<file path="src/rtl/reorder_buffer_pkg.sv">
// Shared core types for the reorder buffer: register-file sizes, buffer depth
// and the per-entry record held in the buffer.
package riscv_pkg;

    localparam int unsigned NUM_A_REGS  = 32;
    localparam int unsigned NUM_P_REGS  = 64;
    localparam int unsigned ROB_ENTRIES = 16;

    localparam int unsigned AR_W = $clog2(NUM_A_REGS);
    localparam int unsigned PR_W = $clog2(NUM_P_REGS);

    typedef struct packed {
        logic            valid;
        logic            done;
        logic            regwrite;
        logic [AR_W-1:0] rd;
        logic [PR_W-1:0] pdest;
        logic [PR_W-1:0] old_pdest;
    } rob_entry_t;

endpackage

</file>
<file path="src/rtl/reorder_buffer_if.sv">
// Rename/execute/retire-side signal bundle of the reorder buffer.
// Suffixes are from the buffer's point of view; master is the pipeline side.
interface reorder_buffer_if #(
    parameter int unsigned NUM_ENTRIES = riscv_pkg::ROB_ENTRIES,
    parameter int unsigned NUM_A_REGS  = riscv_pkg::NUM_A_REGS,
    parameter int unsigned NUM_P_REGS  = riscv_pkg::NUM_P_REGS
);

    localparam int unsigned TAG_W = $clog2(NUM_ENTRIES);
    localparam int unsigned AR_W  = $clog2(NUM_A_REGS);
    localparam int unsigned PR_W  = $clog2(NUM_P_REGS);

    logic             alloc0_valid_i;
    logic             alloc1_valid_i;
    logic             alloc0_regwrite_i;
    logic             alloc1_regwrite_i;
    logic [AR_W-1:0]  alloc0_rd_i;
    logic [AR_W-1:0]  alloc1_rd_i;
    logic [PR_W-1:0]  alloc0_pdest_i;
    logic [PR_W-1:0]  alloc1_pdest_i;
    logic [PR_W-1:0]  alloc0_old_pdest_i;
    logic [PR_W-1:0]  alloc1_old_pdest_i;
    logic [TAG_W-1:0] alloc0_tag_o;
    logic [TAG_W-1:0] alloc1_tag_o;
    logic             full_o;

    logic             cmpl0_valid_i;
    logic             cmpl1_valid_i;
    logic [TAG_W-1:0] cmpl0_tag_i;
    logic [TAG_W-1:0] cmpl1_tag_i;

    logic             commit0_valid_o;
    logic             commit1_valid_o;
    logic [AR_W-1:0]  commit0_rd_o;
    logic [AR_W-1:0]  commit1_rd_o;
    logic [PR_W-1:0]  commit0_pdest_o;
    logic [PR_W-1:0]  commit1_pdest_o;
    logic             free0_en_o;
    logic             free1_en_o;
    logic [PR_W-1:0]  free0_reg_o;
    logic [PR_W-1:0]  free1_reg_o;
    logic             empty_o;

    modport master (
        output alloc0_valid_i, alloc1_valid_i, alloc0_regwrite_i, alloc1_regwrite_i,
               alloc0_rd_i, alloc1_rd_i, alloc0_pdest_i, alloc1_pdest_i,
               alloc0_old_pdest_i, alloc1_old_pdest_i,
               cmpl0_valid_i, cmpl1_valid_i, cmpl0_tag_i, cmpl1_tag_i,
        input  alloc0_tag_o, alloc1_tag_o, full_o,
               commit0_valid_o, commit1_valid_o, commit0_rd_o, commit1_rd_o,
               commit0_pdest_o, commit1_pdest_o,
               free0_en_o, free1_en_o, free0_reg_o, free1_reg_o, empty_o
    );

    modport slave (
        input  alloc0_valid_i, alloc1_valid_i, alloc0_regwrite_i, alloc1_regwrite_i,
               alloc0_rd_i, alloc1_rd_i, alloc0_pdest_i, alloc1_pdest_i,
               alloc0_old_pdest_i, alloc1_old_pdest_i,
               cmpl0_valid_i, cmpl1_valid_i, cmpl0_tag_i, cmpl1_tag_i,
        output alloc0_tag_o, alloc1_tag_o, full_o,
               commit0_valid_o, commit1_valid_o, commit0_rd_o, commit1_rd_o,
               commit0_pdest_o, commit1_pdest_o,
               free0_en_o, free1_en_o, free0_reg_o, free1_reg_o, empty_o
    );

endinterface

</file>
<file path="src/rtl/reorder_buffer_ptr_ctrl.sv">
// Head/tail/occupancy bookkeeping for the reorder buffer; full and empty are
// registered from the next occupancy so they reflect the current count.
module rob_ptr_ctrl #(
    parameter int unsigned NUM_ENTRIES = 16,
    parameter int unsigned TAG_W       = $clog2(NUM_ENTRIES)
) (
    input  logic             clk,
    input  logic             rst_n,
    input  logic [1:0]       alloc_cnt,
    input  logic [1:0]       commit_cnt,
    output logic [TAG_W-1:0] head,
    output logic [TAG_W-1:0] tail,
    output logic             full,
    output logic             empty
);

    localparam int unsigned CNT_W = TAG_W + 1;

    logic [CNT_W-1:0] count;
    logic [CNT_W-1:0] count_next;

    assign count_next = count + CNT_W'(alloc_cnt) - CNT_W'(commit_cnt);

    // Pointers wrap naturally because the depth is a power of two.
    always_ff @(posedge clk or negedge rst_n) begin
        if (!rst_n) begin
            head  <= '0;
            tail  <= '0;
            count <= '0;
            full  <= 1'b0;
            empty <= 1'b1;
        end else begin
            head  <= head + TAG_W'(commit_cnt);
            tail  <= tail + TAG_W'(alloc_cnt);
            count <= count_next;
            full  <= count_next > CNT_W'(NUM_ENTRIES - 2);
            empty <= count_next == '0;
        end
    end

endmodule

</file>
<file path="src/rtl/reorder_buffer.sv">
// Two-wide in-order retirement buffer: entries allocated in program order,
// marked done by execute, retired up to two per cycle from the head.
module reorder_buffer
    import riscv_pkg::rob_entry_t;
#(
    parameter int unsigned NUM_ENTRIES = riscv_pkg::ROB_ENTRIES,
    parameter int unsigned NUM_A_REGS  = riscv_pkg::NUM_A_REGS,
    parameter int unsigned NUM_P_REGS  = riscv_pkg::NUM_P_REGS
) (
    input  logic            clk_i,
    input  logic            rst_n_i,
    reorder_buffer_if.slave rob
);

    localparam int unsigned TAG_W = $clog2(NUM_ENTRIES);
    localparam int unsigned AR_W  = $clog2(NUM_A_REGS);
    localparam int unsigned PR_W  = $clog2(NUM_P_REGS);

    rob_entry_t       entries_q [NUM_ENTRIES];
    rob_entry_t       entries_d [NUM_ENTRIES];
    rob_entry_t       head0;
    rob_entry_t       head1;
    logic [TAG_W-1:0] head;
    logic [TAG_W-1:0] head_p1;
    logic [TAG_W-1:0] tail;
    logic [TAG_W-1:0] tail_p1;
    logic             full;
    logic             empty;
    logic             acc0;
    logic             acc1;
    logic             retire0;
    logic             retire1;
    logic [1:0]       n_alloc;
    logic [1:0]       n_commit;

    rob_ptr_ctrl #(
        .NUM_ENTRIES (NUM_ENTRIES)
    ) u_ptr_ctrl (
        .clk        (clk_i),
        .rst_n      (rst_n_i),
        .alloc_cnt  (n_alloc),
        .commit_cnt (n_commit),
        .head       (head),
        .tail       (tail),
        .full       (full),
        .empty      (empty)
    );

    assign tail_p1 = tail + TAG_W'(1);
    assign head_p1 = head + TAG_W'(1);

    // Requests are packed: a lone slot-1 request takes the tail entry.
    assign rob.alloc0_tag_o = tail;
    assign rob.alloc1_tag_o = rob.alloc0_valid_i ? tail_p1 : tail;

    assign acc0    = rob.alloc0_valid_i & ~full;
    assign acc1    = rob.alloc1_valid_i & ~full;
    assign n_alloc = 2'(acc0) + 2'(acc1);

    assign head0    = entries_q[head];
    assign head1    = entries_q[head_p1];
    assign retire0  = head0.valid & head0.done;
    assign retire1  = retire0 & head1.valid & head1.done;
    assign n_commit = 2'(retire0) + 2'(retire1);

    // Completion before retire-clear so a late completion cannot revive a freed slot.
    always_comb begin
        entries_d = entries_q;
        if (rob.cmpl0_valid_i && entries_q[rob.cmpl0_tag_i].valid) begin
            entries_d[rob.cmpl0_tag_i].done = 1'b1;
        end
        if (rob.cmpl1_valid_i && entries_q[rob.cmpl1_tag_i].valid) begin
            entries_d[rob.cmpl1_tag_i].done = 1'b1;
        end
        if (retire0) begin
            entries_d[head].valid = 1'b0;
            entries_d[head].done  = 1'b0;
        end
        if (retire1) begin
            entries_d[head_p1].valid = 1'b0;
            entries_d[head_p1].done  = 1'b0;
        end
        if (acc0) begin
            entries_d[tail].valid     = 1'b1;
            entries_d[tail].done      = 1'b0;
            entries_d[tail].regwrite  = rob.alloc0_regwrite_i;
            entries_d[tail].rd        = rob.alloc0_rd_i;
            entries_d[tail].pdest     = rob.alloc0_pdest_i;
            entries_d[tail].old_pdest = rob.alloc0_old_pdest_i;
        end
        if (acc1) begin
            entries_d[rob.alloc1_tag_o].valid     = 1'b1;
            entries_d[rob.alloc1_tag_o].done      = 1'b0;
            entries_d[rob.alloc1_tag_o].regwrite  = rob.alloc1_regwrite_i;
            entries_d[rob.alloc1_tag_o].rd        = rob.alloc1_rd_i;
            entries_d[rob.alloc1_tag_o].pdest     = rob.alloc1_pdest_i;
            entries_d[rob.alloc1_tag_o].old_pdest = rob.alloc1_old_pdest_i;
        end
    end

    always_ff @(posedge clk_i or negedge rst_n_i) begin
        if (!rst_n_i) begin
            for (int i = 0; i < NUM_ENTRIES; i++) begin
                entries_q[i] <= '0;
            end
        end else begin
            entries_q <= entries_d;
        end
    end

    // Retire outputs are zeroed when not valid so stale payloads never leak.
    assign rob.commit0_valid_o = retire0;
    assign rob.commit1_valid_o = retire1;
    assign rob.commit0_rd_o    = retire0 ? AR_W'(head0.rd) : '0;
    assign rob.commit1_rd_o    = retire1 ? AR_W'(head1.rd) : '0;
    assign rob.commit0_pdest_o = retire0 ? PR_W'(head0.pdest) : '0;
    assign rob.commit1_pdest_o = retire1 ? PR_W'(head1.pdest) : '0;
    assign rob.free0_en_o      = retire0 & head0.regwrite;
    assign rob.free1_en_o      = retire1 & head1.regwrite;
    assign rob.free0_reg_o     = retire0 ? PR_W'(head0.old_pdest) : '0;
    assign rob.free1_reg_o     = retire1 ? PR_W'(head1.old_pdest) : '0;
    assign rob.full_o          = full;
    assign rob.empty_o         = empty;

endmodule

</file>
<file path="src/flat_wrapper.sv">
// flat-port wrapper written by rule: the top's interface ports become plain ports
module reorder_buffer_flat import riscv_pkg::rob_entry_t;
#(
    parameter int unsigned NUM_ENTRIES = riscv_pkg::ROB_ENTRIES,
    parameter int unsigned NUM_A_REGS  = riscv_pkg::NUM_A_REGS,
    parameter int unsigned NUM_P_REGS  = riscv_pkg::NUM_P_REGS
)
  (clk_i, rst_n_i, rob_alloc0_valid_i, rob_alloc1_valid_i, rob_alloc0_regwrite_i, rob_alloc1_regwrite_i, rob_alloc0_rd_i, rob_alloc1_rd_i, rob_alloc0_pdest_i, rob_alloc1_pdest_i, rob_alloc0_old_pdest_i, rob_alloc1_old_pdest_i, rob_cmpl0_valid_i, rob_cmpl1_valid_i, rob_cmpl0_tag_i, rob_cmpl1_tag_i, rob_alloc0_tag_o, rob_alloc1_tag_o, rob_full_o, rob_commit0_valid_o, rob_commit1_valid_o, rob_commit0_rd_o, rob_commit1_rd_o, rob_commit0_pdest_o, rob_commit1_pdest_o, rob_free0_en_o, rob_free1_en_o, rob_free0_reg_o, rob_free1_reg_o, rob_empty_o);
  reorder_buffer_if #(.NUM_ENTRIES(NUM_ENTRIES), .NUM_A_REGS(NUM_A_REGS), .NUM_P_REGS(NUM_P_REGS)) rob_i ();
  input  logic clk_i;
  input  logic rst_n_i;
  input wire logic [$bits(rob_i.alloc0_valid_i)-1:0] rob_alloc0_valid_i;
  input wire logic [$bits(rob_i.alloc1_valid_i)-1:0] rob_alloc1_valid_i;
  input wire logic [$bits(rob_i.alloc0_regwrite_i)-1:0] rob_alloc0_regwrite_i;
  input wire logic [$bits(rob_i.alloc1_regwrite_i)-1:0] rob_alloc1_regwrite_i;
  input wire logic [$bits(rob_i.alloc0_rd_i)-1:0] rob_alloc0_rd_i;
  input wire logic [$bits(rob_i.alloc1_rd_i)-1:0] rob_alloc1_rd_i;
  input wire logic [$bits(rob_i.alloc0_pdest_i)-1:0] rob_alloc0_pdest_i;
  input wire logic [$bits(rob_i.alloc1_pdest_i)-1:0] rob_alloc1_pdest_i;
  input wire logic [$bits(rob_i.alloc0_old_pdest_i)-1:0] rob_alloc0_old_pdest_i;
  input wire logic [$bits(rob_i.alloc1_old_pdest_i)-1:0] rob_alloc1_old_pdest_i;
  input wire logic [$bits(rob_i.cmpl0_valid_i)-1:0] rob_cmpl0_valid_i;
  input wire logic [$bits(rob_i.cmpl1_valid_i)-1:0] rob_cmpl1_valid_i;
  input wire logic [$bits(rob_i.cmpl0_tag_i)-1:0] rob_cmpl0_tag_i;
  input wire logic [$bits(rob_i.cmpl1_tag_i)-1:0] rob_cmpl1_tag_i;
  output wire logic [$bits(rob_i.alloc0_tag_o)-1:0] rob_alloc0_tag_o;
  output wire logic [$bits(rob_i.alloc1_tag_o)-1:0] rob_alloc1_tag_o;
  output wire logic [$bits(rob_i.full_o)-1:0] rob_full_o;
  output wire logic [$bits(rob_i.commit0_valid_o)-1:0] rob_commit0_valid_o;
  output wire logic [$bits(rob_i.commit1_valid_o)-1:0] rob_commit1_valid_o;
  output wire logic [$bits(rob_i.commit0_rd_o)-1:0] rob_commit0_rd_o;
  output wire logic [$bits(rob_i.commit1_rd_o)-1:0] rob_commit1_rd_o;
  output wire logic [$bits(rob_i.commit0_pdest_o)-1:0] rob_commit0_pdest_o;
  output wire logic [$bits(rob_i.commit1_pdest_o)-1:0] rob_commit1_pdest_o;
  output wire logic [$bits(rob_i.free0_en_o)-1:0] rob_free0_en_o;
  output wire logic [$bits(rob_i.free1_en_o)-1:0] rob_free1_en_o;
  output wire logic [$bits(rob_i.free0_reg_o)-1:0] rob_free0_reg_o;
  output wire logic [$bits(rob_i.free1_reg_o)-1:0] rob_free1_reg_o;
  output wire logic [$bits(rob_i.empty_o)-1:0] rob_empty_o;
  assign rob_i.alloc0_valid_i = rob_alloc0_valid_i;
  assign rob_i.alloc1_valid_i = rob_alloc1_valid_i;
  assign rob_i.alloc0_regwrite_i = rob_alloc0_regwrite_i;
  assign rob_i.alloc1_regwrite_i = rob_alloc1_regwrite_i;
  assign rob_i.alloc0_rd_i = rob_alloc0_rd_i;
  assign rob_i.alloc1_rd_i = rob_alloc1_rd_i;
  assign rob_i.alloc0_pdest_i = rob_alloc0_pdest_i;
  assign rob_i.alloc1_pdest_i = rob_alloc1_pdest_i;
  assign rob_i.alloc0_old_pdest_i = rob_alloc0_old_pdest_i;
  assign rob_i.alloc1_old_pdest_i = rob_alloc1_old_pdest_i;
  assign rob_i.cmpl0_valid_i = rob_cmpl0_valid_i;
  assign rob_i.cmpl1_valid_i = rob_cmpl1_valid_i;
  assign rob_i.cmpl0_tag_i = rob_cmpl0_tag_i;
  assign rob_i.cmpl1_tag_i = rob_cmpl1_tag_i;
  assign rob_alloc0_tag_o = rob_i.alloc0_tag_o;
  assign rob_alloc1_tag_o = rob_i.alloc1_tag_o;
  assign rob_full_o = rob_i.full_o;
  assign rob_commit0_valid_o = rob_i.commit0_valid_o;
  assign rob_commit1_valid_o = rob_i.commit1_valid_o;
  assign rob_commit0_rd_o = rob_i.commit0_rd_o;
  assign rob_commit1_rd_o = rob_i.commit1_rd_o;
  assign rob_commit0_pdest_o = rob_i.commit0_pdest_o;
  assign rob_commit1_pdest_o = rob_i.commit1_pdest_o;
  assign rob_free0_en_o = rob_i.free0_en_o;
  assign rob_free1_en_o = rob_i.free1_en_o;
  assign rob_free0_reg_o = rob_i.free0_reg_o;
  assign rob_free1_reg_o = rob_i.free1_reg_o;
  assign rob_empty_o = rob_i.empty_o;
  reorder_buffer #(.NUM_ENTRIES(NUM_ENTRIES), .NUM_A_REGS(NUM_A_REGS), .NUM_P_REGS(NUM_P_REGS)) u_core (.clk_i(clk_i), .rst_n_i(rst_n_i), .rob(rob_i));
endmodule
</file>
<file path="config.mk">
export PLATFORM = asap7
export DESIGN_NAME = reorder_buffer_flat
export DESIGN_NICKNAME = d
export VERILOG_FILES = /design/src/rtl/reorder_buffer_pkg.sv /design/src/rtl/reorder_buffer_if.sv /design/src/rtl/reorder_buffer_ptr_ctrl.sv /design/src/rtl/reorder_buffer.sv /design/src/flat_wrapper.sv
export SDC_FILE = /design/constraint.sdc
export NUM_CORES = 1
export LEC_CHECK = 0
export ABC_AREA = 0
export CELL_PAD_IN_SITES_DETAIL_PLACEMENT = 1
export CELL_PAD_IN_SITES_GLOBAL_PLACEMENT = 1
export CORE_ASPECT_RATIO = 0.5
export CORE_MARGIN = 1
export CORE_UTILIZATION = 45
export CORNER = BC
export DETAILED_ROUTE_END_ITERATION = 16
export DONT_BUFFER_PORTS = 1
export GPL_TIMING_DRIVEN = 0
export PLACE_DENSITY = 0.79
export SLEW_MARGIN = 20
export SYNTH_ARGS = -nofsm -noshare
export SYNTH_HDL_FRONTEND = slang
export SYNTH_SLANG_ARGS = --single-unit
</file>
<file path="constraint.sdc">
# times in ps, capacitances in fF
create_clock -name clk_i -period 560 [get_ports clk_i]
set_clock_uncertainty 20 [all_clocks]
set_input_delay 28 -clock clk_i [delete_from_list [all_inputs] [get_ports clk_i]]
set_output_delay 28 -clock clk_i [all_outputs]
set_load 5 [all_outputs]
</file>
<file path="asap7_excerpts/config.mk">
# From asap7/config.mk (excerpt)
# A value set with ?= is a default, which the design's own settings replace.
export DONT_USE_CELLS          = *x1p*_ASAP7* *xp*_ASAP7*
export DONT_USE_CELLS          += SDF* ICG*
export IO_PLACER_H             ?= M4
export IO_PLACER_V             ?= M5
export PLACE_DENSITY ?= 0.60
export MIN_ROUTING_LAYER       ?= M2
export MIN_CLK_ROUTING_LAYER   ?= M4
export MAX_ROUTING_LAYER       ?= M7
</file>
<file path="asap7_excerpts/tech.lef">
# From asap7/lef/asap7_tech_1x_201209.lef (excerpt)
LAYER M1
  TYPE ROUTING ;
  DIRECTION VERTICAL ;
  PITCH 0.036 ;
  WIDTH 0.018 ;
END M1
LAYER M2
  TYPE ROUTING ;
  DIRECTION HORIZONTAL ;
  WIDTH 0.018 ;
  PITCH 0.045 0.036 ;
END M2
LAYER M3
  TYPE ROUTING ;
  DIRECTION VERTICAL ;
  PITCH 0.036 ;
  WIDTH 0.018 ;
END M3
LAYER M4
  TYPE ROUTING ;
  DIRECTION HORIZONTAL ;
  PITCH 0.048 ;
  WIDTH 0.024 ;
END M4
LAYER M5
  TYPE ROUTING ;
  DIRECTION VERTICAL ;
  PITCH 0.048 ;
  WIDTH 0.024 ;
END M5
LAYER M6
  TYPE ROUTING ;
  DIRECTION HORIZONTAL ;
  PITCH 0.064 ;
  WIDTH 0.032 ;
END M6
LAYER M7
  TYPE ROUTING ;
  DIRECTION VERTICAL ;
  PITCH 0.064 ;
  WIDTH 0.032 ;
  TYPE ROUTING ;
  DIRECTION VERTICAL ;
END M7
# From asap7/lef/asap7sc7p5t_28_R_1x_220121a.lef (excerpt)
SITE asap7sc7p5t
  CLASS CORE ;
  SIZE 0.054 BY 0.270 ;
END asap7sc7p5t
</file>
<file path="asap7_excerpts/setRC.tcl">
# From asap7/setRC.tcl (excerpt)
# kohm/um and fF/um, for estimates until the routed wires are extracted.
set_layer_rc -layer M2 -resistance 4.62311E-02 -capacitance 1.84542E-01
set_layer_rc -layer M3 -resistance 3.63251E-02 -capacitance 1.53955E-01
set_layer_rc -layer M4 -resistance 2.03083E-02 -capacitance 1.89434E-01
set_layer_rc -layer M5 -resistance 1.93005E-02 -capacitance 1.71593E-01
set_layer_rc -layer M6 -resistance 1.18619E-02 -capacitance 1.76146E-01
set_layer_rc -layer M7 -resistance 1.25311E-02 -capacitance 1.47030E-01
set_wire_rc -signal -resistance 3.23151E-02 -capacitance 1.73323E-01
set_wire_rc -clock -resistance 5.13971E-02 -capacitance 1.44549E-01
</file>
<file path="asap7_excerpts/cells.lib">
/* Parts of the Liberty data used for synthesis and timing (excerpt, values as in the source).
   Cells: for some kinds of gate, the type with the most total area after synthesis (run 1). Some
   cells of the worst setup path after synthesis (run 1) are included. Some of that path's arcs have
   their delay table, in full. Of an arc's conditions, only those that set its delay on the path are
   kept. Further tables are examples, with their first few index points only. Units and nominal
   conditions, the same in each file, are given once. Everything else is left out. */
/* asap7/lib/NLDM/asap7sc7p5t_AO_RVT_FF_nldm_211120.lib.gz */
library (asap7sc7p5t_AO_RVT_FF_nldm_211120) {
  delay_model : table_lookup;
  capacitive_load_unit (1,ff);
  leakage_power_unit : "1pW";
  time_unit : "1ps";
  voltage_unit : "1V";
  input_threshold_pct_fall : 50;
  input_threshold_pct_rise : 50;
  nom_temperature : 0;
  nom_voltage : 0.77;
  output_threshold_pct_fall : 50;
  output_threshold_pct_rise : 50;
  slew_lower_threshold_pct_fall : 10;
  slew_lower_threshold_pct_rise : 10;
  slew_upper_threshold_pct_fall : 90;
  slew_upper_threshold_pct_rise : 90;
  operating_conditions (PVT_0P77V_0C) {
    process : 1;
    temperature : 0;
    voltage : 0.77;
  }
  lu_table_template (delay_template_7x7_x1) {
    variable_1 : input_net_transition;
    variable_2 : total_output_net_capacitance;
  }
  cell (AO221x1_ASAP7_75t_R) {
    area : 0.1458;
    leakage_power () {
      value : 77.6341;
    }
    pin (Y) {
      direction : output;
      function : "(A1 * A2) + (B1 * B2) + (C)";
    }
    pin (A1) {
      direction : input;
      capacitance : 0.524398;
    }
    pin (A2) {
      direction : input;
      capacitance : 0.490212;
    }
    pin (B1) {
      direction : input;
      capacitance : 0.570435;
    }
    pin (B2) {
      direction : input;
      capacitance : 0.537586;
    }
    pin (C) {
      direction : input;
      capacitance : 0.534412;
    }
  }
  cell (AOI211x1_ASAP7_75t_R) {
    area : 0.17496;
    pin (Y) {
      direction : output;
      function : "(!A1 * !B * !C) + (!A2 * !B * !C)";
      timing () {
        related_pin : "B";
        timing_sense : negative_unate;
        timing_type : combinational;
        when : "(!A1 * A2 * !C)";
        cell_rise (delay_template_7x7_x1) {
          index_1 ("5, 10, 20, 40, 80, 160, 320");
          index_2 ("0.72, 1.44, 2.88, 5.76, 11.52, 23.04, 46.08");
          values ( \
            "9.34377, 12.1395, 17.6404, 28.5354, 50.2681, 93.6737, 180.503", \
            "10.4852, 13.2972, 18.8207, 29.7336, 51.4898, 94.9293, 181.749", \
            "12.3582, 15.5187, 21.1629, 32.1186, 53.8118, 97.3441, 184.162", \
            "15.0348, 18.7888, 25.3818, 36.9332, 58.7543, 102.183, 188.991", \
            "18.7279, 23.4425, 31.3286, 45.1184, 68.4211, 111.756, 198.486", \
            "24.017, 29.9978, 40.1711, 57.068, 84.7081, 131.072, 218.229", \
            "31.5209, 39.2544, 52.1239, 73.6015, 108.132, 162.845, 256.548" \
          );
        }
      }
    }
    pin (A1) {
      direction : input;
      capacitance : 0.91577;
    }
    pin (A2) {
      direction : input;
      capacitance : 0.997;
    }
    pin (B) {
      direction : input;
      capacitance : 0.975073;
    }
    pin (C) {
      direction : input;
      capacitance : 1.05968;
    }
  }
}
/* asap7/lib/NLDM/asap7sc7p5t_OA_RVT_FF_nldm_211120.lib.gz */
library (asap7sc7p5t_OA_RVT_FF_nldm_211120) {
  power_lut_template (power_template_7x7_x1) {
    variable_1 : input_transition_time;
    variable_2 : total_output_net_capacitance;
  }
  cell (OA211x2_ASAP7_75t_R) {
    area : 0.11664;
    leakage_power () {
      value : 109.87;
    }
    pin (Y) {
      direction : output;
      function : "(A1 * B * C) + (A2 * B * C)";
      internal_power () {
        related_pin : "C";
        when : "(!A1 * A2 * B)";
        rise_power (power_template_7x7_x1) {
          index_1 ("5, 10");
          index_2 ("1.44, 2.88, 5.76");
          values ( \
            "0.241871, 0.248194, 0.257926", \
            "0.239628, 0.245737, 0.255553" \
          );
        }
      }
    }
    pin (A1) {
      direction : input;
      capacitance : 0.541166;
    }
    pin (A2) {
      direction : input;
      capacitance : 0.570419;
    }
    pin (B) {
      direction : input;
      capacitance : 0.437017;
    }
    pin (C) {
      direction : input;
      capacitance : 0.447261;
    }
  }
}
/* asap7/lib/NLDM/asap7sc7p5t_SIMPLE_RVT_FF_nldm_211120.lib.gz */
library (asap7sc7p5t_SIMPLE_RVT_FF_nldm_250407) {
  cell (NAND2x1_ASAP7_75t_R) {
    area : 0.08748;
    cell_leakage_power : 73.0228;
    leakage_power () {
      value : 73.0228;
    }
    pin (Y) {
      direction : output;
      function : "(!A) + (!B)";
    }
    pin (A) {
      direction : input;
      capacitance : 1.07898;
    }
    pin (B) {
      direction : input;
      capacitance : 1.08055;
    }
  }
  cell (NOR2x1_ASAP7_75t_R) {
    area : 0.08748;
    cell_leakage_power : 45.8729;
    leakage_power () {
      value : 45.8729;
    }
    pin (Y) {
      direction : output;
      function : "(!A * !B)";
    }
    pin (A) {
      direction : input;
      capacitance : 1.08944;
    }
    pin (B) {
      direction : input;
      capacitance : 1.10419;
    }
  }
}
/* asap7/lib/NLDM/asap7sc7p5t_SEQ_RVT_FF_nldm_220123.lib */
library (asap7sc7p5t_SEQ_RVT_FF_nldm_220123) {
  lu_table_template (delay_template_7x7) {
    variable_1 : input_net_transition;
    variable_2 : total_output_net_capacitance;
  }
  power_lut_template (passive_power_template_7x1) {
    variable_1 : input_transition_time;
  }
  cell (DFFASRHQNx1_ASAP7_75t_R) {
    area : 0.37908;
    leakage_power () {
      value : 190.671;
    }
    pin (QN) {
      direction : output;
      function : "IQN";
      timing () {
        related_pin : "CLK";
        timing_sense : non_unate;
        timing_type : rising_edge;
        cell_fall (delay_template_7x7) {
          index_1 ("5, 10, 20, 40, 80, 160, 320");
          index_2 ("0.72, 1.44, 2.88, 5.76, 11.52, 23.04, 46.08");
          values ( \
            "36.5224, 40.4407, 46.7566, 56.3899, 71.9257, 99.6584, 153.253", \
            "38.0546, 41.9779, 48.2945, 57.9249, 73.4601, 101.169, 154.744", \
            "40.8568, 44.7739, 51.0991, 60.73, 76.2625, 103.966, 157.508", \
            "45.0069, 48.9207, 55.2367, 64.8754, 80.4174, 108.155, 161.747", \
            "50.5199, 54.4289, 60.7485, 70.3828, 85.9414, 113.695, 167.257", \
            "57.7569, 61.6462, 67.9493, 77.5765, 93.1119, 120.851, 174.49", \
            "66.8251, 70.6945, 76.9778, 86.5942, 102.135, 129.85, 183.41" \
          );
        }
      }
    }
    pin (CLK) {
      direction : input;
      capacitance : 0.503152;
      internal_power () {
        when : "(!D * !RESETN * !SETN * !QN)";
        rise_power (passive_power_template_7x1) {
          index_1 ("5, 10");
          values ( \
            "0.3345, 0.32966" \
          );
        }
      }
    }
    pin (D) {
      direction : input;
      capacitance : 0.623429;
    }
    pin (RESETN) {
      direction : input;
      capacitance : 0.802909;
    }
    pin (SETN) {
      direction : input;
      capacitance : 1.16446;
    }
    ff (IQN,IQNN) {
      clear : "!SETN";
      clocked_on : "CLK";
      next_state : "!D";
      preset : "!RESETN";
    }
  }
}
</file>
# ---- Word-level counts from Yosys, hierarchy flattened
# Cells that the tools add are included.
dict set report word_totals {
  register_bits 335
  latchBits 0
  ram_bits 0
  romBits 0
  input_bits 50
  output_inout_bits 48
  wordCells 224
  mem_count 0
}
dict set report op_classes {
  n_addsub 8
  multipliers 0
  n_div 0
  n_lt_le_gt_ge 13
  n_eq_ne 0
  shift 0
  muxes 79
  bitwise_logic 14
  reduce_logical 9
}
# operator count
set op_table {}
lappend op_table {{$bwmux W320} 18}
lappend op_table {{$mux W320} 6}
lappend op_table {{$demux W20 S4} 18}
lappend op_table {{$bmux W20 S4} 4}
lappend op_table {{$mux W20} 12}
lappend op_table {{$mux W19} 6}
lappend op_table {{$mux W18} 2}
lappend op_table {{$mux W6} 6}
lappend op_table {{$mux W17} 2}
lappend op_table {{$ge A5 B5 Y1 const B} 6}
lappend op_table {{$lt A5 B1 Y1 const B} 6}
lappend op_table {{$not A4 Y5} 6}
lappend op_table {{$mux W12} 2}
lappend op_table {{$mux W5} 2}
lappend op_table {{$add A4 B1 Y4 const B} 2}
lappend op_table {{$add A4 B2 Y4} 2}
lappend op_table {{$logic_and A1 B1 Y1} 8}
lappend op_table {{$and A1 B1 Y1} 7}
lappend op_table {{$add A5 B2 Y5} 1}
lappend op_table {{$gt A5 B4 Y1 const B} 1}
lappend op_table {{$logic_not A5 Y1} 1}
lappend op_table {{$sub A5 B2 Y5} 1}
lappend op_table {{$add A1 B1 Y2} 2}
lappend op_table {{$mux W4} 1}
lappend op_table {{$not A1 Y1} 1}

# ---- Logic depth before layout (Yosys ltp)
# Gate-level depths: netlist (run 1).
dict set report logic_depth {
  word_depth 29
  ltp_mapped 18
  ltp_nobuf 16
}

# ---- Modules after synthesis
# Synthesis (run 1) repeated with hierarchy kept, for this count alone.
dict set report hier_totals {
  hier_cells 2543
  hier_area_um2 340.880
}
# module n_inst cells_per_inst area_each_um2 seq_area_each_um2
set modules_own_cells {}
lappend modules_own_cells {reorder_buffer 1 2477 329.800 121.306}
lappend modules_own_cells {rob_ptr_ctrl 1 66 11.081 5.686}

# ---- Least setup slack after synthesis (run 1)
# Ideal clock, no wire load.
dict set report synth_path {
  path_type {register to register}
  from {register u_core.u_ptr_ctrl.head[1]}
  to {register u_core.u_ptr_ctrl.full}
  setup_ps 14.7
  t_arrival_ps 435.8
  t_required_ps 525.3
  path_slack_ps 89.5
  path_stages_with_launch 15
  path_buffers 2
  period_less_slack_ps 470.5
  path_cell_list {DFFASRHQNx1 BUFx3 BUFx3 OA211x2 OA221x2 AOI211x1 NOR2x2 NAND2x2 FAx1 INVx1 FAx1 FAx1 AND5x1 OR4x1 AO21x1}
}
dict set report synth_between {
  elab_chain_cells 10
  elab_cells_between_ends 15
  cone_classes {3 x add/sub; 1 x order compare; 6 x mux; 5 x bitwise}
}
# item line
set synth_lines {}
lappend synth_lines {{from (decl)} reorder_buffer_ptr_ctrl.sv:11} ;# output logic [TAG_W-1:0] head,
lappend synth_lines {{from (signal assigned)} reorder_buffer_ptr_ctrl.sv:33} ;# head <= head + TAG_W'(commit_cnt);
lappend synth_lines {{$add A4 B1 Y4 / $not A4 Y5 (equally long branches)} {reorder_buffer.sv:50, reorder_buffer.sv:60}}
lappend synth_lines {{$not A4 Y5 (not written as such) / $bmux W20 S4 (equally long branches)} {reorder_buffer.sv:61, reorder_buffer.sv:60}}
lappend synth_lines {{$bmux W20 S4 / $mux W20 (equally long branches)} {reorder_buffer.sv:61, reorder_buffer.sv:60}}
lappend synth_lines {{$mux W20, on equally long branches} {reorder_buffer.sv:61, reorder_buffer.sv:60}}
lappend synth_lines {{$mux W20 (not written as such) / $and A1 B1 Y1 (equally long branches)} {reorder_buffer.sv:61, reorder_buffer.sv:62}}
lappend synth_lines {{$and A1 B1 Y1 (2 in a row)} reorder_buffer.sv:63} ;# assign retire1 = retire0 & head1.valid & head1.done;
lappend synth_lines {{$add A1 B1 Y2 *} reorder_buffer.sv:64} ;# assign n_commit = 2'(retire0) + 2'(retire1);
lappend synth_lines {{$sub A5 B2 Y5 *} reorder_buffer_ptr_ctrl.sv:22} ;# assign count_next = count + CNT_W'(alloc_cnt) - CNT_W'(commit_cnt);
lappend synth_lines {{via u_core.u_ptr_ctrl.count_next[2]} reorder_buffer_ptr_ctrl.sv:20} ;# logic [CNT_W-1:0] count_next;
lappend synth_lines {{$gt A5 B4 Y1 *} reorder_buffer_ptr_ctrl.sv:36} ;# full <= count_next > CNT_W'(NUM_ENTRIES - 2);
lappend synth_lines {{to (signal assigned)} reorder_buffer_ptr_ctrl.sv:36}
lappend synth_lines {{to (decl)} reorder_buffer_ptr_ctrl.sv:13} ;# output logic full,
# Mark *: on every way through the listed nets, which the timed path passes. The rest lies on a longest branch. The select of a mux whose other input is x is not followed.

# ---- Worst setup path in the final report (run 1)
dict set report layout_path {
  from {register u_core.u_ptr_ctrl.head[2]}
  to {register u_core.u_ptr_ctrl.full}
}
# Same word-level chain as after synthesis.

# ---- Cells and area after synthesis (run 1), for the excerpt's cell types
# cell count total_area_um2
set synth_cell_usage {}
lappend synth_cell_usage {DFFASRHQNx1 335 126.992}
lappend synth_cell_usage {OA211x2 252 29.393}
lappend synth_cell_usage {AO221x1 166 24.203}
lappend synth_cell_usage {NAND2x1 237 20.733}
lappend synth_cell_usage {NOR2x1 213 18.633}
lappend synth_cell_usage {AOI211x1 16 2.799}
lappend synth_cell_usage {{other types (39)} 1322 113.228}
lappend synth_cell_usage {{all cells} 2541 335.982}

# ---- Slew, load and delay along the worst setup path after synthesis (run 1)
# Ideal clock, no wire load.
dict set report synth_path_start {
  path_type {register to register}
  launch_clk_at_ps 0.0
}
# cell pins edge_in_out input_transition_ps fanout load_cap_fF cell_delay_ps out_arrival_ps
set synth_arcs {}
lappend synth_arcs {DFFASRHQNx1 CLK->QN rise->fall 0.0 4 3.28 46.6 46.6}
lappend synth_arcs {BUFx3 A->Y fall->fall 28.8 10 8.35 25.5 72.1}
lappend synth_arcs {BUFx3 A->Y fall->fall 17.4 10 6.09 20.7 92.7}
lappend synth_arcs {OA211x2 A2->Y fall->fall 13.5 1 1.01 23.8 116.5}
lappend synth_arcs {OA221x2 A2->Y fall->fall 10.2 1 0.98 27.1 143.6}
lappend synth_arcs {AOI211x1 B->Y fall->rise 8.9 3 3.53 21.0 164.7}
lappend synth_arcs {NOR2x2 A->Y rise->fall 37.5 6 6.25 21.9 186.5}
lappend synth_arcs {NAND2x2 B->Y fall->rise 26.0 4 4.61 17.1 203.7}
lappend synth_arcs {FAx1 A->SN rise->rise 20.7 4 2.91 55.4 259.1}
lappend synth_arcs {INVx1 A->Y rise->fall 61.8 1 2.24 18.6 277.8}
lappend synth_arcs {FAx1 B->CON fall->rise 23.8 3 2.87 31.9 309.6}
lappend synth_arcs {FAx1 CI->SN rise->rise 48.6 5 2.97 64.9 374.5}
lappend synth_arcs {AND5x1 C->Y rise->rise 64.7 1 0.62 35.5 410.0}
lappend synth_arcs {OR4x1 D->Y rise->rise 12.7 1 0.63 13.2 423.2}
lappend synth_arcs {AO21x1 A2->Y rise->rise 7.0 1 0.62 12.6 435.8}
dict set report synth_path_end {
  t_arrival_ps 435.8
  t_required_ps 525.3
  path_slack_ps 89.5
}

==> metrics, run 1 <==
Total Wirelength 13100 µm; Crit-path slowest cell FAx1; Buf/Inv on CP 4; Die Ht 21.3 µm; most common cell in the synthesized netlist DFFASRHQNx1; Pleak approximately 240 nW; Highest Clock Rate 1.90 GHz; initial core utilization between 40% and 50%; Synth top area share a little under two fifths; post-cts gate resize count 0; Core Util, Final between 50% and 60%; max incr delay on CP 64 ps; Crit Path Category flop to flop; initial drt markers 953; FF+latch count, synth 335; Chip Width 40.6 µm; Syn Inst Count around 2500; DRC 0; vias in the first global route 26800; area occupied by multi-input gates between 150 and 200 µm²; Inserted Clock Buffers 18; PD cells 3860 mW/mm²; nature of the critical path endpoint flop; Warnings, synthesis 1; unique cell type count in the Yosys netlist between 40 and 50; CTS Buffer Depth 3; Top delay family on crit path adder cells; clk slew on worst S/H paths 16 ps; xor/xnor share of the synthesized area less than 1%; critical path cell sequence BUFx3 > INVx1 > NAND2x1 > OA33x2 > OA211x2 > NAND2x2 > INVx3 > NAND2x2 > FAx1 > INVx1 > FAx1 > FAx1 > XNOR2x2 > AND5x1 > OR4x1 > AO21x1; Worst-Skew Late Latency 72 ps; RSZ-0062 raised after global routing false; Simple-Gate Fraction of Synth Area 18.8%; synth top area cells DFFASRHQNx1 38%, OA211x2 8.7%, AO221x1 7.2%; Avg Inst Size Synth 0.132 µm²; Synth Flop Type DFFASRHQNx1; largest net degree at the start of global routing 214; adder-cell share of the synthesized area less than 1%; compound-gate portion of the synthesized area between 30% and 40%; H-tree lvl count 1; post-synthesis sequential area ratio 37.8%; Pre-antenna DRT Iters 4; Post-synth top cells 335 x DFFASRHQNx1, 283 x INVx1, 252 x OA211x2; DP HPWL ~9600 µm; Placed Cells roughly 3000; Async SR Flop Fraction 100%; Final Setup Violations 0; crit start category flop; MaxCap Viol Count 0; largest area contributor in the netlist DFFASRHQNx1; final hold violation count 0; Post-Syn Area 336 µm²; post-route insts no fill 3403; worst rel slew slack a little over a tenth; most used cell, CP FAx1; vias 31500; Post-Route Setup TNS 0 ps; Reg area 127 µm²; WP data arrival 575 ps; Routability Congestion 0.662; global-route wire length before repair ~18000 µm; final net count between 3000 and 4000; clk root buf BUFx8; count of input and output buffers 0; share of cells above drive strength 1 34.4%; I/O pin count 98; antenna diode count 0; total clock sinks 335; Worst Path Required 608 ps; status finished, final reports clean; Final min period between 500 and 600 ps; grt total ovfl 0; synth-to-layout area growth 15.4%; fillers 5203; Rows 71; fin crit share 94.1%; worst hold path class primary input to flop; Worst Path Max Fanout 10; GRT Total Usage 17.5%; DR WL/cell roughly 3.9 µm; Pins Over Slew Limit 0; Worst-Margin Slew 285 ps; Max VDD drop 2.16 mV; worst hold slack 4.11 ps; core area 740 µm²; CTS tree built; main combinational cell family by area after synthesis compound AO/OA/AOI/OAI gates; Routed Antenna Nets 0; DR vias/cell approximately 9; die area 867 µm²
sequential cells by signal, indices dropped and copies added, names as in the netlist:
register                 cells
u_core.entries_q           320
u_core.u_ptr_ctrl.count      5
u_core.u_ptr_ctrl.empty      1
u_core.u_ptr_ctrl.full       1
u_core.u_ptr_ctrl.head       4
u_core.u_ptr_ctrl.tail       4
layout by cell type, fill, tap and decap left out, types with 54 or more instances in the layout:
cell type | Yosys | final
AND3x1 | 54 | 54
AO21x1 | 241 | 241
TIEHIx1 | 1 | 335
BUFx2 | 231 | 549
NOR2x1 | 213 | 213
INVx1 | 283 | 283
OA21x2 | 80 | 80
AND2x2 | 97 | 97
NAND2x1 | 237 | 237
AO22x1 | 72 | 72
OR3x1 | 65 | 65
AO221x1 | 166 | 166
OA211x2 | 252 | 252
DFFASRHQNx1 | 335 | 335
repair_timing:
item | in CTS | in global routing
hold buffers | 312 | 0
endpoints found under the hold margin | 527 | 0
endpoints found under the setup margin | 0 | 1
setup buffers | 0 | 1
per-layer routing:
metal | wire length (µm) | global-route usage, % | vias up
M1 | - | - | 10100
M2 | 4030 | 40.0 | 17500
M3 | 6170 | 35.4 | 3507
M4 | 2520 | 7.41 | 422
M5 | 387 | 2.64 | 28
M6 | 26 | 0 | 2
M7 | 0 | 0 | -
logic make-up after synthesis:
group | count (synthesis)
AO/OA/AOI/OAI | 936
AND/OR/NAND/NOR | 712
buffers and inverters | 534
flip-flops | 335
XOR/XNOR | 19
adder cells (fa/ha/maj) | 4
other | 1
power breakdown:
group,switching [mW],total (mW),internal [mW],leakage [nW]
Combinational,0.107,0.173,0.0658,198
Clock,0.343,0.658,0.315,6.48
Sequential,0.00594,0.666,0.660,39.1
Total,0.457,1.50,1.04,243
final timing paths:
path	from	to	slack, ps	cells past startpoint
max	u_core.u_ptr_ctrl.head[2]$_DFF_PN0_	u_core.u_ptr_ctrl.full$_DFF_PN0_	33	16
min	rob_cmpl1_tag_i[1]	u_core.entries_q[118]$_DFF_PN0_	4	4
max reg2reg	u_core.u_ptr_ctrl.head[2]$_DFF_PN0_	u_core.u_ptr_ctrl.full$_DFF_PN0_	33	16
min reg2reg	u_core.entries_q[139]$_DFF_PN0_	u_core.entries_q[139]$_DFF_PN0_	23	1
max in group asynchronous	rst_n_i	u_core.entries_q[245]$_DFF_PN0_	301	11
min in group asynchronous	rst_n_i	u_core.entries_q[59]$_DFF_PN0_	10	8
area by class of cell:
| cell class | instances | area share (%) |
|---|---|---|
| clock buffers | 26 | 1.62 |
| well taps | 178 | 1.34 |
| repair buffers | 318 | 6.40 |
| plain buffers | 247 | 4.77 |
| tie cells | 335 | 3.78 |
| multi-input cells | 1671 | 45.9 |
| flip-flops and latches | 335 | 32.8 |
| clock inverters | 6 | 0.192 |
| inverters | 287 | 3.26 |
stage by stage:
stage | power, mW | instance area (µm²) | setup slack, ps
detailed placement | 0.799 | 357 | 18.2
global placement | 0.781 | 356 | 23.2
finish | 1.50 | 388 | 32.9
floorplan | 0.763 | 351 | 89.5
global route | 1.52 | 388 | 17.0
CTS | 1.49 | 386 | 17.4
worst register-to-register path: cells and delay by family (launching register included):
kind,cells,stage delay (ps)
AND/OR/NAND/NOR,5,117
flip-flops,1,40
XOR/XNOR,1,35
buffers and inverters,4,103
AO/OA/AOI/OAI,3,86
adder cells (fa/ha/maj),3,122
No activity file was read; power rests on OpenSTA's default activity.
==> run 2, diff against run 1 <==
- CORE_UTILIZATION: 45 -> 52
- PLACE_DENSITY: 0.79 -> 0.89
==> run 2 against run 1 <==
Critical path depth unchanged. Critical endpoint unchanged. Largest power group unchanged. Global-route usage up 2.9 points. Routed wire length up 2.2%. Die area down 13%. Count of clock-buffer cells in the layout down 1. Critical path type unchanged.
==> metrics, run 2 (synthesis gave the netlist of run 1 again) <==
worst rel slew slack 26.7%; DRT M2 WL 3480 µm; Reg power frac 44.4%; Rows 66; Largest register FFs 320; Highest Clock Rate 1.89 GHz; wire length on M4 2990 µm; Pins Over Slew Limit 0; RSZ-0062 raised after global routing false; Routed Antenna Nets 0; Max VDD drop 2.26 mV; Core Util, Final 60.5%; switching power 0.450 mW; antenna diode count 0; Detail Route M3 WL 6260 µm; Die Ht 20.0 µm; WP data arrival 565 ps; I/O pin count 98; DRC 0; Int Power between 1 and 1.5 mW; most frequent cells in the layout 538 x BUFx2, 335 x DFFASRHQNx1, 335 x TIEHIx1, 283 x INVx1, 252 x OA211x2; crit start category flop; GRT Total Usage 20.3%; Worst Path Max Fanout 10; reg2reg start u_core.u_ptr_ctrl.head[2]$_DFF_PN0_; Total Wirelength 13400 µm; Clock Power Share 44.0%; area occupied by multi-input gates about 180 µm²; worst hold path class primary input to asynchronous set/reset pin; CTS Buffer Depth 3; largest net degree at the start of global routing 172; Final Setup Violations 0; DP HPWL 9340 µm; global-route wire length before repair 18500 µm; Pleak ~240 nW; clk root buf BUFx8; vias between 30000 and 40000; Crit Path Category flop to flop; fillers 4747; Post-Route Setup TNS 0 ps; Final min period 529 ps; Reg area 127 µm²; PD cells just under 4000 mW/mm²; die area ~760 µm²; final hold violation count 0; Chip Width 37.9 µm; initial drt markers 1085; Worst-Margin Slew 234 ps; Switching Fraction 30.1%; synth-to-layout area growth 15.2%; Comb power frac a little under an eighth; Inserted Clock Buffers 17; most common cell after layout, fill and taps aside BUFx2; Largest regs u_core.entries_q x320, u_core.u_ptr_ctrl.count x5; share of cells above drive strength 1 34.2%; Crit. Startpoint u_core.u_ptr_ctrl.head[2]$_DFF_PN0_; DR vias/cell 9.57; clk slew on worst S/H paths 15 ps; Worst-Skew Late Latency 71 ps; Pwr Total 1.50 mW; nature of the critical path endpoint flop; MaxCap Viol Count 0; vias in the first global route about 28000; DR WL/cell about 4 µm; Worst Path Required 596 ps; grt total ovfl 0; Top reg by flops u_core.entries_q; initial core utilization 52.5%; final net count approximately 3300; core area ~640 µm²; Pre-antenna DRT Iters 6; Routability Congestion 0.698; count of input and output buffers 0; fin crit share about 94%; total clock sinks 335; status finished, final reports clean; H-tree lvl count 1; CTS tree built; post-cts gate resize count 0
-- run 2: layout make-up --
cell class	count	area share, %
Multi-Input combinational cell	1671	46.0
Timing Repair Buffer	313	6.41
Inverter	287	3.26
Clock buffer	25	1.65
Buffer	247	4.77
Tap cell	166	1.25
Clock inverter	4	0.0867
Sequential cell	335	32.8
Tie cell	335	3.79
-- run 2: power groups by stage --
stage / clock (mW) / sequential [mW] / combinational [mW]
4_1_cts: 0.644 / 0.667 / 0.161
2_1_floorplan: 0 / 0.681 / 0.0823
6_report: 0.658 / 0.664 / 0.174
3_5_place_dp: 0 / 0.683 / 0.114
3_3_place_gp: 0 / 0.686 / 0.0937
5_1_grt: 0.669 / 0.664 / 0.178
-- run 2: metrics by stage --
stage	cells	worst slack [ps]	cell area (µm²)	hold slack (ps)
after floorplan	2875	89.5	351	-17.8
final	3383	31.3	387	2.00
after CTS	3377	17.8	385	0.192
after global routing	3383	15.6	387	2.74
after global placement	3041	28.5	355	15.9
after detailed placement	3043	21.9	356	-8.71
-- run 2: critical path, cell delays in order (launching register included) --
cell and delay, ps:
DFFASRHQNx1 40, BUFx3 24, INVx1 35, NAND2x1 29, OA33x2 38, OA211x2 32, NAND2x2 15, INVx3 17
NAND2x2 21, FAx1 67, INVx1 24, FAx1 31, FAx1 26, XNOR2x2 30, AND5x1 31, OR4x1 14
AO21x1 13
-- run 2: worst paths after layout --
kind	to	cells after the start	slack, ps
worst max-delay path	u_core.u_ptr_ctrl.full$_DFF_PN0_	16	31
worst min-delay path	u_core.entries_q[59]$_DFF_PN0_	7	2
worst max register to register	u_core.u_ptr_ctrl.full$_DFF_PN0_	16	31
worst min register to register	u_core.entries_q[139]$_DFF_PN0_	1	25
max in group asynchronous	u_core.entries_q[216]$_DFF_PN0_	10	315
min in group clk_i	u_core.entries_q[118]$_DFF_PN0_	4	2
-- run 2: repair_timing --
| item | CTS | global route |
|---|---|---|
| setup endpoints to repair | 0 | 1 |
| endpoints found under the hold margin | 474 | 0 |
| hold buffers | 305 | 0 |
| setup buffers | 0 | 1 |
-- run 2: per-layer routing --
metal  share of wire (%)  vias up  GRT usage [%]
M4                    22      609           10.9
M5                   4.8       43           5.66
M7                  0.19        -          0.368
M6                  0.15        6              0
M1                     -    10000              -
M2                    26    17400           42.9
M3                    47     4290           40.4
==> run 3, diff against run 2 <==
- CORE_MARGIN: 1 -> 3
==> run 3 against run 2 <==
Combinational power down 3%. Fmax is essentially flat. Critical path depth unchanged. Register-to-register slack is essentially flat. Sequential cell count unchanged. Count of clock-buffer cells in the layout is 3 lower. Critical endpoint unchanged. Clock power fell by 3%.
==> metrics, run 3 (synthesis gave the netlist of run 1 again) <==
share of cells above drive strength 1 34.1%; Post-Route Setup TNS 0 ps; antenna diode count 0; count of input and output buffers 0; RSZ-0062 raised after global routing false; R2R setup slack 31 ps; status finished, final reports clean; H-tree lvl count 1; Inserted Clock Buffers 17; die area 0.00101 mm²; WP data arrival roughly 580 ps; Worst Path Required 606 ps; Die Ht 24.0 µm; most frequent cells in the layout 536 x BUFx2, 335 x DFFASRHQNx1, 335 x TIEHIx1, 283 x INVx1, 252 x OA211x2; Pins Over Slew Limit 0; Routed Antenna Nets 0; PD cells 3830 mW/mm²; max incr delay on CP ~66 ps; global-route wire length before repair 18700 µm; Routability Congestion 0.694; Pre-antenna DRT Iters 7; Final Setup Violations 0; DP HPWL 9550 µm; total clock sinks roughly 340; fin crit share 94.4%; Worst Path Max Fanout 10; synth-to-layout area growth 14.7%; final hold violation count 0; largest net degree at the start of global routing 175; most used cell, CP FAx1; Crit-path slowest cell FAx1; Placement Cell Area 356 µm²; Highest Clock Rate about 1.9 GHz; dpl ws 19.7 ps; Chip Width 41.9 µm; MaxCap Viol Count 0; CTS Buffer Depth 3; final worst slack 31.1 ps; CTS tree built; clk root buf BUFx8; Worst-Margin Slew 290 ps; critical path cell sequence BUFx3 > INVx1 > NAND2x1 > OA33x2 > OA211x2 > NAND2x2 > INVx3 > NAND2x2 > FAx1 > INVx1 > FAx1 > FAx1 > BUFx3 > AND4x1 > OR4x1 > AO21x1; DRC 0; DR WL/cell 4.05 µm; Largest regs u_core.entries_q x320, u_core.u_ptr_ctrl.count x5; initial drt markers about 1200; grt total ovfl 0; clk slew on worst S/H paths ~20 ps; Max VDD drop 2.85 mV; Crit Path Category flop to flop; initial core utilization between 50% and 60%; worst rel slew slack 9.29%; final net count between 3000 and 4000; I/O pin count 98; vias 32000; Top reg by flops u_core.entries_q; DR vias/cell 9.49; Largest register FFs 320; Worst-Skew Late Latency 72 ps; nature of the critical path endpoint flop; worst hold path class primary input to asynchronous set/reset pin; most common cell after layout, fill and taps aside BUFx2; vias in the first global route 28100; Rows 65; Final min period ~530 ps; core area 630 µm²; Pleak 242 nW; GRT Total Usage 15.4%; crit start category flop; Total Wirelength 13700 µm; Final Cell Area 385 µm²; worst hold slack approximately 0.0036 ps
==> run 3: cell count changes in the layout (fill, tap and decap cells not counted) <==
cell / change
INVx4: -2
INVx3: +2
BUFx8: +1
BUFx16f: -4
BUFx2: -2
BUFx12: -1
==> run 3: worst max-delay path, delay by kind of cell, from the launching register on <==
family                   cells  cell delay [ps]
AND/OR/NAND/NOR              5              102
adder cells (fa/ha/maj)      3              147
AO/OA/AOI/OAI                3               85
buffers and inverters        5              125
flip-flops                   1               40
==> run 3: stage by stage <==
step,instances,power (mW),util [%]
6_report,3374,1.48,61.1
5_1_grt,3374,1.49,61.1
4_1_cts,3372,1.45,61.1
3_5_place_dp,3040,0.797,56.5
3_3_place_gp,3038,0.780,56.4
2_1_floorplan,2875,0.763,-
==> run 3: path summary, 6_finish.rpt <==
path	to	startpoint	cells past startpoint
max	u_core.u_ptr_ctrl.full$_DFF_PN0_	u_core.u_ptr_ctrl.head[2]$_DFF_PN0_	16
min	u_core.entries_q[59]$_DFF_PN0_	rst_n_i	7
max reg2reg	u_core.u_ptr_ctrl.full$_DFF_PN0_	u_core.u_ptr_ctrl.head[2]$_DFF_PN0_	16
min reg2reg	u_core.entries_q[139]$_DFF_PN0_	u_core.entries_q[139]$_DFF_PN0_	1
max in group asynchronous	u_core.entries_q[165]$_DFF_PN0_	rst_n_i	9
min in group clk_i	u_core.entries_q[198]$_DFF_PN0_	rob_cmpl1_tag_i[1]	5
==> run 3: power by group <==
group,total [mW],internal (mW),switching (mW)
Sequential,0.665,0.659,0.00586
Clock,0.641,0.306,0.335
Combinational,0.169,0.0618,0.107
Total,1.48,1.03,0.448
==> run 3: metal layers <==
metal	track usage, %	wire (µm)	part of all wire [%]	up-vias
M7	0	2	0.015	-
M6	0	45	0.33	2
M5	4.50	716	5.2	58
M4	9.12	3140	23	708
M3	30.9	6340	46	4320
M2	30.8	3400	25	16900
M1	-	-	-	10000
==> run 3: timing repair <==
action                     in CTS  in global routing
hold buffers                  306                  0
hold endpoints to repair      471                  0
setup buffers                   0                  1
setup endpoints to repair       0                  1
==> run 3: final cells by class <==
class / instances / area, µm²
repair buffers: 310 / 23.7
multi-input cells: 1671 / 178
clock buffers: 22 / 6.01
plain buffers: 247 / 18.5
fillers: 4745 / 245
tie cells: 335 / 14.7
well taps: 163 / 4.75
inverters: 287 / 12.6
clock inverters: 4 / 0.306
flip-flops and latches: 335 / 127
